<file path="src/rtl/pipe_alu_pkg.sv">
// rtl/pipe_alu_pkg.sv - opcodes and FSM states shared by the pipe_alu slice
package pipe_alu_pkg;

    localparam logic [2:0] OP_ADD    = 3'b000;
    localparam logic [2:0] OP_SUB    = 3'b001;
    localparam logic [2:0] OP_MUL    = 3'b010;
    localparam logic [2:0] OP_AND    = 3'b011;
    localparam logic [2:0] OP_XOR    = 3'b100;
    localparam logic [2:0] OP_ABS    = 3'b101;
    localparam logic [2:0] OP_SUBSHL = 3'b110;
    localparam logic [2:0] OP_RSVD   = 3'b111;

    typedef enum logic {
        ST_IDLE = 1'b0,
        ST_MUL  = 1'b1
    } state_t;

endpackage

</file>
<file path="src/rtl/pipe_alu_mul.sv">
// rtl/pipe_alu_mul.sv - sequential shift-add multiplier, one multiplier bit per cycle
module pipe_alu_mul #(
    parameter int WIDTH = 8
) (
    input  logic               clk_p_i,
    input  logic               reset_n_i,
    input  logic               start_i,
    input  logic [WIDTH-1:0]   a_i,
    input  logic [WIDTH-1:0]   b_i,
    output logic               busy_o,
    output logic               done_o,
    output logic [2*WIDTH-1:0] product_o
);

    localparam int CW = (WIDTH > 1) ? $clog2(WIDTH) : 1;

    logic [2*WIDTH-1:0] r_mcand;
    logic [WIDTH-1:0]   r_mplier;
    logic [2*WIDTH-1:0] r_acc;
    logic [CW-1:0]      r_cnt;
    logic               r_busy;

    logic [2*WIDTH-1:0] w_partial;
    logic [2*WIDTH-1:0] w_sum;

    assign w_partial = r_mplier[0] ? r_mcand : '0;
    assign w_sum     = r_acc + w_partial;

    // The last bit's sum is presented combinationally so the caller loads it on the retiring edge.
    assign done_o    = r_busy & (r_cnt == CW'(WIDTH - 1));
    assign busy_o    = r_busy;
    assign product_o = w_sum;

    always_ff @(posedge clk_p_i or negedge reset_n_i) begin
        if (!reset_n_i) begin
            r_mcand  <= '0;
            r_mplier <= '0;
            r_acc    <= '0;
            r_cnt    <= '0;
            r_busy   <= 1'b0;
        end else if (start_i) begin
            r_mcand  <= {{WIDTH{1'b0}}, a_i};
            r_mplier <= b_i;
            r_acc    <= '0;
            r_cnt    <= '0;
            r_busy   <= 1'b1;
        end else if (r_busy) begin
            r_acc    <= w_sum;
            r_mcand  <= r_mcand << 1;
            r_mplier <= r_mplier >> 1;
            r_cnt    <= r_cnt + CW'(1);
            if (done_o) begin
                r_busy <= 1'b0;
            end
        end
    end

endmodule

</file>
<file path="src/rtl/pipe_alu.sv">
// rtl/pipe_alu.sv - handshaked WIDTH-bit ALU with shift-add MUL; flags_o exists when PIPE_ALU_FLAGS_EN is defined
module pipe_alu
    import pipe_alu_pkg::*;
#(
    parameter int WIDTH     = 8,
    parameter int SHIFT_AMT = 2
) (
    input  logic               clk_p_i,
    input  logic               reset_n_i,
    input  logic               in_valid_i,
    output logic               in_ready_o,
    input  logic [WIDTH-1:0]   data_a_i,
    input  logic [WIDTH-1:0]   data_b_i,
    input  logic [2:0]         inst_i,
    output logic               out_valid_o,
    input  logic               out_ready_i,
    output logic [2*WIDTH-1:0] data_o,
`ifdef PIPE_ALU_FLAGS_EN
    output logic [1:0]         flags_o,
`endif
    output logic               err_o
);

    localparam int W2 = 2 * WIDTH;

    state_t          r_state;
    state_t          w_state_next;
    logic            r_valid;
    logic [W2-1:0]   r_data;
    logic            r_err;

    logic            w_accept;
    logic            w_start_mul;
    logic            w_load_alu;
    logic            w_load;
    logic            w_mul_busy;
    logic            w_mul_done;
    logic [W2-1:0]   w_product;
    logic [W2-1:0]   w_a_ext;
    logic [W2-1:0]   w_b_ext;
    logic [W2-1:0]   w_diff;
    logic [WIDTH-1:0] w_a_neg;
    logic [W2-1:0]   w_res;
    logic            w_res_err;
    logic [W2-1:0]   w_load_data;

    assign in_ready_o  = (r_state == ST_IDLE) & ~w_mul_busy & (~r_valid | out_ready_i);
    assign w_accept    = in_valid_i & in_ready_o;
    assign w_start_mul = w_accept & (inst_i == OP_MUL);
    assign w_load_alu  = w_accept & (inst_i != OP_MUL);
    assign w_load      = w_load_alu | w_mul_done;

    assign w_a_ext = {{WIDTH{1'b0}}, data_a_i};
    assign w_b_ext = {{WIDTH{1'b0}}, data_b_i};
    assign w_diff  = w_b_ext - w_a_ext;
    assign w_a_neg = -data_a_i;

    always_comb begin
        w_res     = '0;
        w_res_err = 1'b0;
        case (inst_i)
            OP_ADD:    w_res = w_a_ext + w_b_ext;
            OP_SUB:    w_res = w_diff;
            OP_AND:    w_res = w_a_ext & w_b_ext;
            OP_XOR:    w_res = w_a_ext ^ w_b_ext;
            // Negating the most-negative value wraps back to 2^(W-1), which is the wanted magnitude.
            OP_ABS:    w_res = data_a_i[WIDTH-1] ? {{WIDTH{1'b0}}, w_a_neg} : w_a_ext;
            OP_SUBSHL: w_res = w_diff << SHIFT_AMT;
            OP_RSVD:   w_res_err = 1'b1;
            default:   w_res = '0;
        endcase
    end

    assign w_load_data = w_load_alu ? w_res : w_product;

    pipe_alu_mul #(
        .WIDTH(WIDTH)
    ) u_mul (
        .clk_p_i   (clk_p_i),
        .reset_n_i (reset_n_i),
        .start_i   (w_start_mul),
        .a_i       (data_a_i),
        .b_i       (data_b_i),
        .busy_o    (w_mul_busy),
        .done_o    (w_mul_done),
        .product_o (w_product)
    );

    always_ff @(posedge clk_p_i or negedge reset_n_i) begin
        if (!reset_n_i) begin
            r_state <= ST_IDLE;
        end else begin
            r_state <= w_state_next;
        end
    end

    always_comb begin
        w_state_next = r_state;
        case (r_state)
            ST_IDLE: if (w_start_mul) w_state_next = ST_MUL;
            ST_MUL:  if (w_mul_done)  w_state_next = ST_IDLE;
            default: w_state_next = ST_IDLE;
        endcase
    end

    // A load wins over a transfer: that is the accept-while-draining case.
    always_ff @(posedge clk_p_i or negedge reset_n_i) begin
        if (!reset_n_i) begin
            r_valid <= 1'b0;
            r_data  <= '0;
            r_err   <= 1'b0;
        end else if (w_load) begin
            r_valid <= 1'b1;
            r_data  <= w_load_data;
            r_err   <= w_load_alu & w_res_err;
        end else if (r_valid & out_ready_i) begin
            r_valid <= 1'b0;
        end
    end

    assign out_valid_o = r_valid;
    assign data_o      = r_data;
    assign err_o       = r_err;

`ifdef PIPE_ALU_FLAGS_EN
    logic [1:0] r_flags;

    always_ff @(posedge clk_p_i or negedge reset_n_i) begin
        if (!reset_n_i) begin
            r_flags <= 2'b00;
        end else if (w_load) begin
            r_flags <= {w_load_data[W2-1], (w_load_data == '0)};
        end
    end

    assign flags_o = r_flags;
`endif

endmodule

</file>
<file path="config.mk">
export PLATFORM = asap7
export DESIGN_NAME = pipe_alu
export DESIGN_NICKNAME = d
export VERILOG_FILES = /design/src/rtl/pipe_alu_pkg.sv /design/src/rtl/pipe_alu_mul.sv /design/src/rtl/pipe_alu.sv
export SDC_FILE = /design/constraint.sdc
export NUM_CORES = 1
export LEC_CHECK = 0
export BUFFER_PORTS_ARGS = -buffer_cell BUFx2_ASAP7_75t_R
export CORE_ASPECT_RATIO = 2
export CORE_MARGIN = 1
export CORE_UTILIZATION = 40
export CORNER = TC
export CTS_CLUSTER_DIAMETER = 30
export DETAILED_ROUTE_END_ITERATION = 7
export HOLD_SLACK_MARGIN = 3.0
export PLACE_DENSITY = 0.66
export SLEW_MARGIN = 40
export SYNTH_ARGS = -nofsm -noshare
export SYNTH_HDL_FRONTEND = slang
export SYNTH_SLANG_ARGS = --single-unit
</file>
<file path="constraint.sdc">
# times in ps, capacitances in fF
create_clock -name clk_p_i -period 490 [get_ports clk_p_i]
set_input_delay 73.5 -clock clk_p_i [delete_from_list [all_inputs] [get_ports clk_p_i]]
set_output_delay 73.5 -clock clk_p_i [all_outputs]
set_load 5 [all_outputs]
</file>
After elaboration in Yosys (flattened, before gate mapping)
Index checks and enable logic that the tools add are counted.

$add $sub $neg: 5. Equal/unequal tests: 9. Muxes and demuxes: 20. Bitwise logic cells: 15. Reductions and logical operators: 3.

Operator list (count): two-way mux 16 bit (6); case mux 16 bit (6 select lines) (1); two-way mux 8 bit (3); adder 16 bit (1); == test 3 bit, second input constant (5); adder 8 x 8 -> 9 bit (1); subtractor 8 x 8 -> 9 bit (1); bitwise AND 1 bit (8); bitwise AND 8 bit (1); negation 8 bit (1); bitwise XOR 8 bit (1); two-way mux 1 bit (7); == test 3 x 2 -> 1 bit, second input constant (2); two-way mux 3 bit (2); nonzero test 2 bit (2); adder 3 x 1 -> 3 bit, second input constant (1); == test 3 x 1 -> 1 bit, second input constant (1); logical NOT 3 bit (1); != test 3 x 2 -> 1 bit, second input constant (1); NOT 1 bit (3); OR 1 bit (2); case mux 1 bit (2 select lines) (1).

Register bits: 63. Input port bits: 23. Output and inout bits: 19. Word-level logic and storage cells: 61.

Longest topological paths before layout
Gate-level depths: netlist of run 1.

Depth after elaboration: 7. Mapped depth: 13. Depth with buffers taken out: 10.

Cells and area by module
A second synthesis of run 1 with hierarchy kept.

Cells, all modules: 699. Area total of the unflattened synthesis: 88.778 µm².

By module, submodules not included: pipe_alu_mul (instances 1, cells each 403, area each 52.823 µm², seq. area each 16.680 µm²); pipe_alu (instances 1, cells each 296, area each 35.954 µm², seq. area each 7.203 µm²).

Worst setup path after synthesis of run 1
No wires, ideal clock.

Path type: register -> register. Start point: reg u_mul.r_mplier[0]. End point: reg u_mul.r_acc[14]. Library setup time: 8.4 ps. Arrival: 409.5 ps. Required time: 481.6 ps. Slack: 72.1 ps. Stages on the path, launching flop included: 14. Buffers on the path: 4. Period minus slack after synthesis: 417.9 ps. Cell sequence: DFFASRHQNx1 BUFx6f BUFx12f BUFx6f BUFx2 OR2x2 FAx1 OA211x2 OR3x1 AO21x1 AND2x4 AO21x1 XNOR2x1 AO22x2.

Longest elaborated chain between the ends: 4.

RTL lines: start: declaration (RTL line pipe_alu_mul.sv:18) `logic [WIDTH-1:0] r_mplier;`; start signal: assignment (RTL line pipe_alu_mul.sv:43) `r_mplier <= b_i;`; start signal: assignment (RTL line pipe_alu_mul.sv:50) `r_mplier <= r_mplier >> 1;`; two-way mux 16 bit (RTL line pipe_alu_mul.sv:26) `assign w_partial = r_mplier[0] ? r_mcand : '0;`; adder 16 bit (RTL line pipe_alu_mul.sv:27) `assign w_sum = r_acc + w_partial;`; two-way mux 16 bit (RTL line pipe_alu_mul.sv:47) `end else if (r_busy) begin`; two-way mux 16 bit (RTL line pipe_alu_mul.sv:41) `end else if (start_i) begin`; end signal: assignment (RTL line pipe_alu_mul.sv:48) `r_acc <= w_sum;`; end: declaration (RTL line pipe_alu_mul.sv:19) `logic [2*WIDTH-1:0] r_acc;`.

No other way between the ends. The select of a mux whose other input is x is not followed. A chain may end at the register's enable or synchronous reset.

Worst setup path after layout of run 1
Start point: reg u_mul.r_mplier[0]. End point: reg u_mul.r_acc[12].

The elaborated chain is that of the path after synthesis.

==> results of run 1 <==
## worst max-delay path: stages, from the launching register on
cell and delay [ps]:
DFFASRHQNx1 69, BUFx3 52, INVx1 48, OA211x2 54, OR3x1 34, AO21x1 32
AND2x4 26, AO21x1 25, XNOR2x1 22, AO22x2 27
## cell type report
cell class | instances | area (µm²)
flip-flops and latches | 63 | 23.9
clock inverters | 1 | 0.0875
clock buffers | 15 | 1.82
tie cells | 63 | 2.76
repair buffers | 55 | 4.55
fillers | 1073 | 111
inverters | 73 | 3.19
multi-input cells | 434 | 50.4
well taps | 148 | 4.32
## power by group
part	leakage (µW)	total [µW]	switching (µW)	internal, µW
sequential	0.0110	106	0.0000000000000116	106
clock	0.00240	125	56.5	68.3
combinational	0.0679	59.6	31.7	27.8
## worst paths after layout
path                              startpoint                end  slack [ps]  cells past startpoint
max                        u_mul.r_mplier[0]    u_mul.r_acc[12]          92                      9
min                                reset_n_i    u_mul.r_acc[10]          16                      2
max reg2reg                u_mul.r_mplier[0]    u_mul.r_acc[12]          92                      9
min reg2reg                          r_state            r_state          58                      1
max in group asynchronous          reset_n_i  u_mul.r_mplier[1]         381                      4
min in group clk_p_i             out_ready_i        out_valid_o          18                      2
## state kept, by name (all words and copies together) (netlist names)
name and flops:
data_o 16, err_o 1, out_valid_o 1, r_state 1
u_mul.busy_o 1, u_mul.r_acc 16, u_mul.r_cnt 3, u_mul.r_mcand 16
u_mul.r_mplier 8
## cell families after synthesis
kind of cell	count (synthesis)	synth area share, %
AO/OA/AOI/OAI	171	25.5
other	1	0.0533
buffers and inverters	123	9.43
flip-flops	63	29.1
AND/OR/NAND/NOR	175	19.3
XOR/XNOR	65	12.8
adder cells (fa/ha/maj)	23	3.85
## per-layer routing
layer / vias to the layer above / track usage [%] / wire length, µm
M1: 2224 / - / -
M2: 3385 / 14.6 / 543
M3: 320 / 21.7 / 1170
M4: 71 / 1.41 / 108
M5: 0 / 5.07 / 139
M6: 0 / 0 / 0
M7: - / 0 / 0
## stage by stage
step | hold slack, ps | utilization (%)
3_3_place_gp | 57.1 | 43.8
5_1_grt | 11.1 | 45.1
2_1_floorplan | 52.3 | -
6_report | 16.0 | 45.1
3_5_place_dp | 58.4 | 43.8
4_1_cts | 15.3 | 44.7
## cells in the final DEF, fill, tap and decap left out, types with 11 or more instances in the layout
cell type	Yosys	layout
AO21x1	36	36
AO221x1	21	21
OA21x2	14	14
MAJx2	21	21
OA211x2	11	11
AND2x2	34	34
AOI21x1	13	13
BUFx2	30	44
AO32x1	16	16
OR3x1	27	27
OAI22x1	13	13
OAI21x1	23	23
INVx1	73	73
XNOR2x2	42	42
XOR2x2	15	15
TIEHIx1	1	63
NAND2x1	19	19
AND3x1	22	22
OR2x2	20	20
DFFASRHQNx1	63	63
NOR2x1	35	35
==> flow_summary.toml, run 1 <==
[outcome]
status = "finished, final reports clean"

[clock_network]
insertion_delay_ps = 65
cts_tree = "done"
cts-hold-fix-buffers = 0
htreeDepth = 3
clk_pin_slew_ps = 22
numCtsBuffers = 9
cts_sinks = 63
cts_setup_buffers = 0
cts_max_path_buffers = 2
cts_root_buf = "BUFx4"
post_cts_resized = 0

[worst_setup_path]
cp_max_fo = 25
critPathKind = "reg -> reg"
startpoint_type = "flop"
critPathArrivalTime_ps = 458
crit_path_end_kind = "flop"
critPathRequiredTime_ps = 550

[power_and_ir_drop]
power.total_uw = 290
vdd_ir_drop_max_v = 0.00112
power_density_mw_per_mm2 = 3190
p_leak_uw = 0.0813

[detailed_routing]
num_vias = 6000
drcViolationCount = 0
routedWlPerCell_um = 2.30
routed_wl_mm = 1.96
vias_per_cell = 7.04
drtPass1Iterations = 4
drtIter0Drc = 127
ant_nets = 0

[sta]
fmax_ghz = 2.51
rsz0062_at_grt = "no"
finalSetupViolCount = 0
min_period_over_period_pct = 81.3
tightest_slew_ps = 137
setup_tns_ps = 0
report.final.slew_viol_count = 0
relSlewSlack_pct = 57.1
hold_viol_final = 0
skew_ps = 4.27
setup_ws_ps = 91.5
fin_crit_ps = 398

[placed_design]
pre_cts_ws_ps = 97.1
port_buffers = 41
place_congestion = 0.591
hpwlAfterDp_mm = 1.56
dp_cells = 831
placed_area_um2 = 88.4

[final_layout]
syn_to_final_growth_pct = 10.9
final_cell_area_um2 = 91.1
num_antenna_cells = 0
drive_gt1_share_pct = 34.9
finalNetCount = 724
instances_no_fill = 852

[yosys]
synthArstFlopShare_pct = 100
synthTopCellsByCount = "73 x INVx1, 63 x DFFASRHQNx1, 42 x XNOR2x2"
synthDistinctLibCells = 45
synth_top_area_share_pct = 29.1
yosys_warnings = 1
avgSynthCellArea_um2 = 0.132
syn_area_um2 = 82.1
synth_cells = 621
synth_top_cell_by_area = "DFFASRHQNx1"
seq_area_frac_synth_pct = 29.1
yosysMostFrequentCell = "INVx1"
ys.flop_type = "DFFASRHQNx1"
synth-seq-cells = 63
synthTopCellsByArea = "DFFASRHQNx1 29%, XNOR2x2 8.2%, INVx1 3.9%, AO21x1 3.8%, AO221x1 3.7%"

[global_route]
grt_pass1_wl_mm = 3.02
first_global_vias = 5770
track_usage_pct = 8.93
grt_max_degree = 39
gr-total-overflow = 0

[floorplanning]
die_h_um = 22.3
core_um2 = 202
rows = 74
pin_count = 42
die_w_um = 12.1
start_util_pct = 40.7
dieArea_um2 = 270

[job]
maxCapViolCount = 0

[hold_path]
hold_class = "in -> async"
Note: power is estimated with default switching activity, not from simulation.
==> run 2, diff against run 1 <==
Settings changed: ABC_AREA set to 1.
Clock period 490 ps to 410 ps, I/O delays scaled along.
==> flow_summary.toml, run 2 <==
[worst_setup_path]
critPathKind = "reg -> reg"
crit_path_end_kind = "flop"
cp_max_fo = 33
critPathSlowestCell = "AND2x2"
path_cells = "OR2x2, AND3x4, AND2x2, NAND2x1, AND2x2, INVx2, OAI22x1"
max_stage_delay_ps = 75
critPathArrivalTime_ps = 420
crit_top_cell = "AND2x2"
critPathRequiredTime_ps = 454
startpoint_type = "flop"

[final_layout]
syn_to_final_growth_pct = 13.5
num_antenna_cells = 0
finalNetCount = 815
drive_gt1_share_pct = 20.3
n_fill_cell = 1157
final_common_cell = "INVx1"
most-common-layout-cells = "131 x INVx1, 66 x NAND2x1, 63 x DFFASRHQNx1, 63 x TIEHIx1, 54 x NOR2x1"
multi_input_area_um2 = 50.8
regArea_um2 = 23.9
instances_no_fill = 943

[detailed_routing]
ant_nets = 0
vias_per_cell = 6.39
routed_wl_mm = 1.99
drtPass1Iterations = 4
drtIter0Drc = 76
routedWlPerCell_um = 2.11
num_vias = 6029
drcViolationCount = 0

[power_and_ir_drop]
p_sw_uw = 126
p_sw_share_pct = 37.5
p_leak_uw = 0.0780
power.total_uw = 337
clkPwrFrac_pct = 42.4
p_comb_share_pct = 22.9
vdd_ir_drop_max_v = 0.00196
pwr-share-seq_pct = 34.7
power_density_mw_per_mm2 = 3600
p_int_uw = 211

[clock_network]
cts-hold-fix-buffers = 0
clk_pin_slew_ps = 23
insertion_delay_ps = 66
numCtsBuffers = 9
cts_setup_buffers = 0
cts_tree = "done"
htreeDepth = 3
post_cts_resized = 0
cts_root_buf = "BUFx4"
cts_max_path_buffers = 2
cts_sinks = 63

[yosys]
seq_area_frac_synth_pct = 29.0
yosys_warnings = 1
synthTopCellsByCount = "131 x INVx1, 66 x NAND2x1, 63 x DFFASRHQNx1"
syn_area_um2 = 82.5
avgSynthCellArea_um2 = 0.120
synthArstFlopShare_pct = 100
synth_cells = 690
synth_top_area_share_pct = 29.0
synth-seq-cells = 63
ys.flop_type = "DFFASRHQNx1"
yosysMostFrequentCell = "INVx1"
synthDistinctLibCells = 40
synthTopCellsByArea = "DFFASRHQNx1 29%, AOI21x1 7.1%, NAND2x1 7.0%, INVx1 6.9%, OAI21x1 6.9%"
synth_top_cell_by_area = "DFFASRHQNx1"

[sta]
fmax_ghz = 2.66
skew_ps = 4.24
report.final.slew_viol_count = 0
finalSetupViolCount = 0
relSlewSlack_pct = 52.8
setup_tns_ps = 0
hold_viol_final = 0
min_period_over_period_pct = 91.6
rsz0062_at_grt = "no"
tightest_slew_ps = 151
fin_crit_ps = 375

[global_route]
grt_pass1_wl_mm = 3.01
grt_max_degree = 34
track_usage_pct = 9.01
first_global_vias = 5718
gr-total-overflow = 0

[floorplanning]
die_h_um = 22.3
rows = 74
start_util_pct = 40.9
pin_count = 42
dieArea_um2 = 271
die_w_um = 12.2
core_um2 = 202

[placed_design]
hpwlAfterDp_mm = 1.68
dp_cells = 927
place_congestion = 0.571
port_buffers = 41

[outcome]
status = "finished, final reports clean"

[hold_path]
hold_class = "in -> async"

[job]
maxCapViolCount = 0
run 2: logic make-up after synthesis:
family / count (synthesis) / synth area share, %
AOI/OAI and AO/OA: 219 / 30.1
xor gates and xnor gates: 25 / 4.88
adders and majority gates: 5 / 0.972
buffers and inverters: 156 / 9.39
DFF: 63 / 29.0
other: 1 / 0.0530
and+or+nand+nor: 221 / 25.6
run 2: layout make-up:
class                      instances  share of cell area [%]
clock buffer                      11                    1.42
clock inverter                     5                   0.499
inverter                         133                    6.25
multi-input combinational        470                    54.3
sequential                        63                    25.5
tap                              148                    4.61
tie                               63                    2.94
timing repair buffer              50                    4.47
run 2: worst paths after layout:
kind / from / endpoint / slack, ps / cells after the start
worst min register to register: data_o[1] / data_o[1] / 59 / 1
worst max-delay path: out_valid_o / u_mul.r_acc[6] / 35 / 7
max in group asynchronous: reset_n_i / data_o[6] / 324 / 3
min in group clk_p_i: out_ready_i / out_valid_o / 25 / 3
worst min-delay path: reset_n_i / u_mul.r_mcand[12] / 15 / 2
worst max register to register: out_valid_o / u_mul.r_acc[6] / 35 / 7
run 2: per-stage QoR:
stage / setup slack, ps / hold WS (ps) / util, % / cell area (µm²)
floorplan: 63.7 / 40.3 / - / 85.2
finish: 34.6 / 14.8 / 46.4 / 93.6
global placement: 30.3 / 58.1 / 45.2 / 91.3
global route: 23.3 / 12.8 / 46.4 / 93.6
detailed placement: 25.3 / 59.5 / 45.5 / 91.8
CTS: 38.9 / 13.1 / 46.4 / 93.6
run 2: power groups by stage:
stage	Clock (µW)	Sequential [µW]	Combinational, µW
after floorplan	0	121	58.7
after global placement	0	121	75.2
after detailed placement	0	121	77.1
after CTS	145	117	77.1
after global routing	150	117	81.0
final	143	117	77.3
run 2: routing by layer:
layer  wire [µm]  vias up  global-route usage (%)
M7             0        -                       0
M6             0        0                       0
M5            51        0                    2.74
M4            78       32                    1.58
M3          1290      199                    23.9
M2           569     3398                    14.3
M1             -     2400                       -
run 2: critical path: cells and delay by family, from the launching register on:
kind                   cells  cell delay [ps]
buffers and inverters      1               51
DFF                        1               62
AOI/OAI and AO/OA          1               27
and+or+nand+nor            5              204
==> run 3, diff against run 2 <==
Settings changed: CTS_CLUSTER_DIAMETER 30 to 40, GPL_TIMING_DRIVEN set to 0, PLACE_DENSITY 0.66 to 0.61.
==> flow_summary.toml, run 3 (synthesized netlist as in run 2, its figures left out) <==
[sta]
relSlewSlack_pct = 70.6
min_period_over_period_pct = 93.1
finalSetupViolCount = 0
setup_tns_ps = 0
tightest_slew_ps = 94.1
rsz0062_at_grt = "no"
skew_ps = 4.94
hold_ws_ps = 9.77
fin_crit_ps = 382
report.final.slew_viol_count = 0
fmax_ghz = 2.62
hold_viol_final = 0

[worst_setup_path]
r2r-start = "u_mul.r_mplier[0]"
crit_path_end_kind = "flop"
cp_max_fo = 10
startpoint_type = "flop"
startpoint = "u_mul.r_mplier[0]"
critPathKind = "reg -> reg"
critPathArrivalTime_ps = 427
critPathRequiredTime_ps = 455

[detailed_routing]
drtPass1Iterations = 3
routedWlPerCell_um = 2.12
num_vias = 6215
vias_per_cell = 6.50
drcViolationCount = 0
ant_nets = 0
routed_wl_mm = 2.03
drtIter0Drc = 127

[clock_network]
cts_tree = "done"
cts_sinks = 63
cts_max_path_buffers = 2
cts_setup_buffers = 0
post_cts_resized = 0
insertion_delay_ps = 64
cts-hold-fix-buffers = 1
cts_root_buf = "BUFx4"
htreeDepth = 3
clk_pin_slew_ps = 21
numCtsBuffers = 9

[global_route]
first_global_vias = 6028
track_usage_pct = 9.29
grt_max_degree = 28
gr-total-overflow = 0
grt_pass1_wl_mm = 3.12

[job]
maxCapViolCount = 0

[floorplanning]
die_w_um = 12.2
dieArea_um2 = 271
core_um2 = 202
die_h_um = 22.3
pin_count = 42
rows = 74
start_util_pct = 40.9

[power_and_ir_drop]
p_leak_uw = 0.0801
power_density_mw_per_mm2 = 3510
vdd_ir_drop_max_v = 0.00151
power.total_uw = 332

[final_layout]
final_cell_area_um2 = 94.7
syn_to_final_growth_pct = 14.8
num_antenna_cells = 0
final_common_cell = "INVx1"
drive_gt1_share_pct = 21.5
finalNetCount = 829
most-common-layout-cells = "131 x INVx1, 66 x NAND2x1, 63 x DFFASRHQNx1, 63 x TIEHIx1, 55 x BUFx2"
n_fill_cell = 1111

[placed_design]
hpwlAfterDp_mm = 1.72
placed_area_um2 = 92.9
place_congestion = 0.572
port_buffers = 38

[outcome]
status = "finished, final reports clean"

[hold_path]
hold_class = "in -> async"
==> run 3: final timing paths <==
path	end	slack, ps	cells past startpoint
worst max-delay path	data_o[6]	28	10
worst min-delay path	data_o[14]	10	2
worst max register to register	data_o[6]	28	10
worst min register to register	r_state	59	1
max in group asynchronous	u_mul.r_mplier[1]	331	3
min in group clk_p_i	u_mul.r_mplier[4]	26	2
==> run 3: worst max-delay path, cell delays in order (launching register included) <==
cell         delay [ps]
DFFASRHQNx1          78
BUFx3                40
NOR3x1               25
INVx1                18
FAx1                 37
NAND2x1              29
OAI21x1              23
AOI21x1              28
XNOR2x2              44
AO21x1               25
OAI21x1              14
==> run 3: area by class of cell <==
class | count | area, µm² | area share (%)
plain buffers | 23 | 1.90 | 2.00
clock buffers | 13 | 1.55 | 1.63
clock inverters | 2 | 0.160 | 0.169
inverters | 133 | 5.85 | 6.18
multi-input cells | 470 | 50.8 | 53.7
flip-flops and latches | 63 | 23.9 | 25.2
well taps | 148 | 4.32 | 4.56
tie cells | 63 | 2.76 | 2.91
repair buffers | 41 | 3.44 | 3.64
==> run 3: metal layers <==
layer,vias up,track usage [%],wire length [µm]
M7,-,0,0
M6,0,0,0
M5,0,2.77,56
M4,43,1.73,92
M3,236,24.2,1280
M2,3508,15.2,602
M1,2428,-,-
==> run 3: through the flow <==
| step | setup WS [ps] | cells | utilization, % |
|---|---|---|---|
| 5_1_grt | 12.5 | 956 | 46.9 |
| 3_3_place_gp | 30.1 | 938 | 45.7 |
| 2_1_floorplan | 63.7 | 752 | - |
| 3_5_place_dp | 28.4 | 940 | 46.0 |
| 6_report | 28.3 | 956 | 46.9 |
| 4_1_cts | 28.4 | 956 | 46.9 |
==> run 3: report_power, final <==
group	switching (µW)	internal [µW]	total, µW
clock network	67.1	70.1	137
registers	0.00000000000000413	117	117
logic	50.0	27.8	77.9
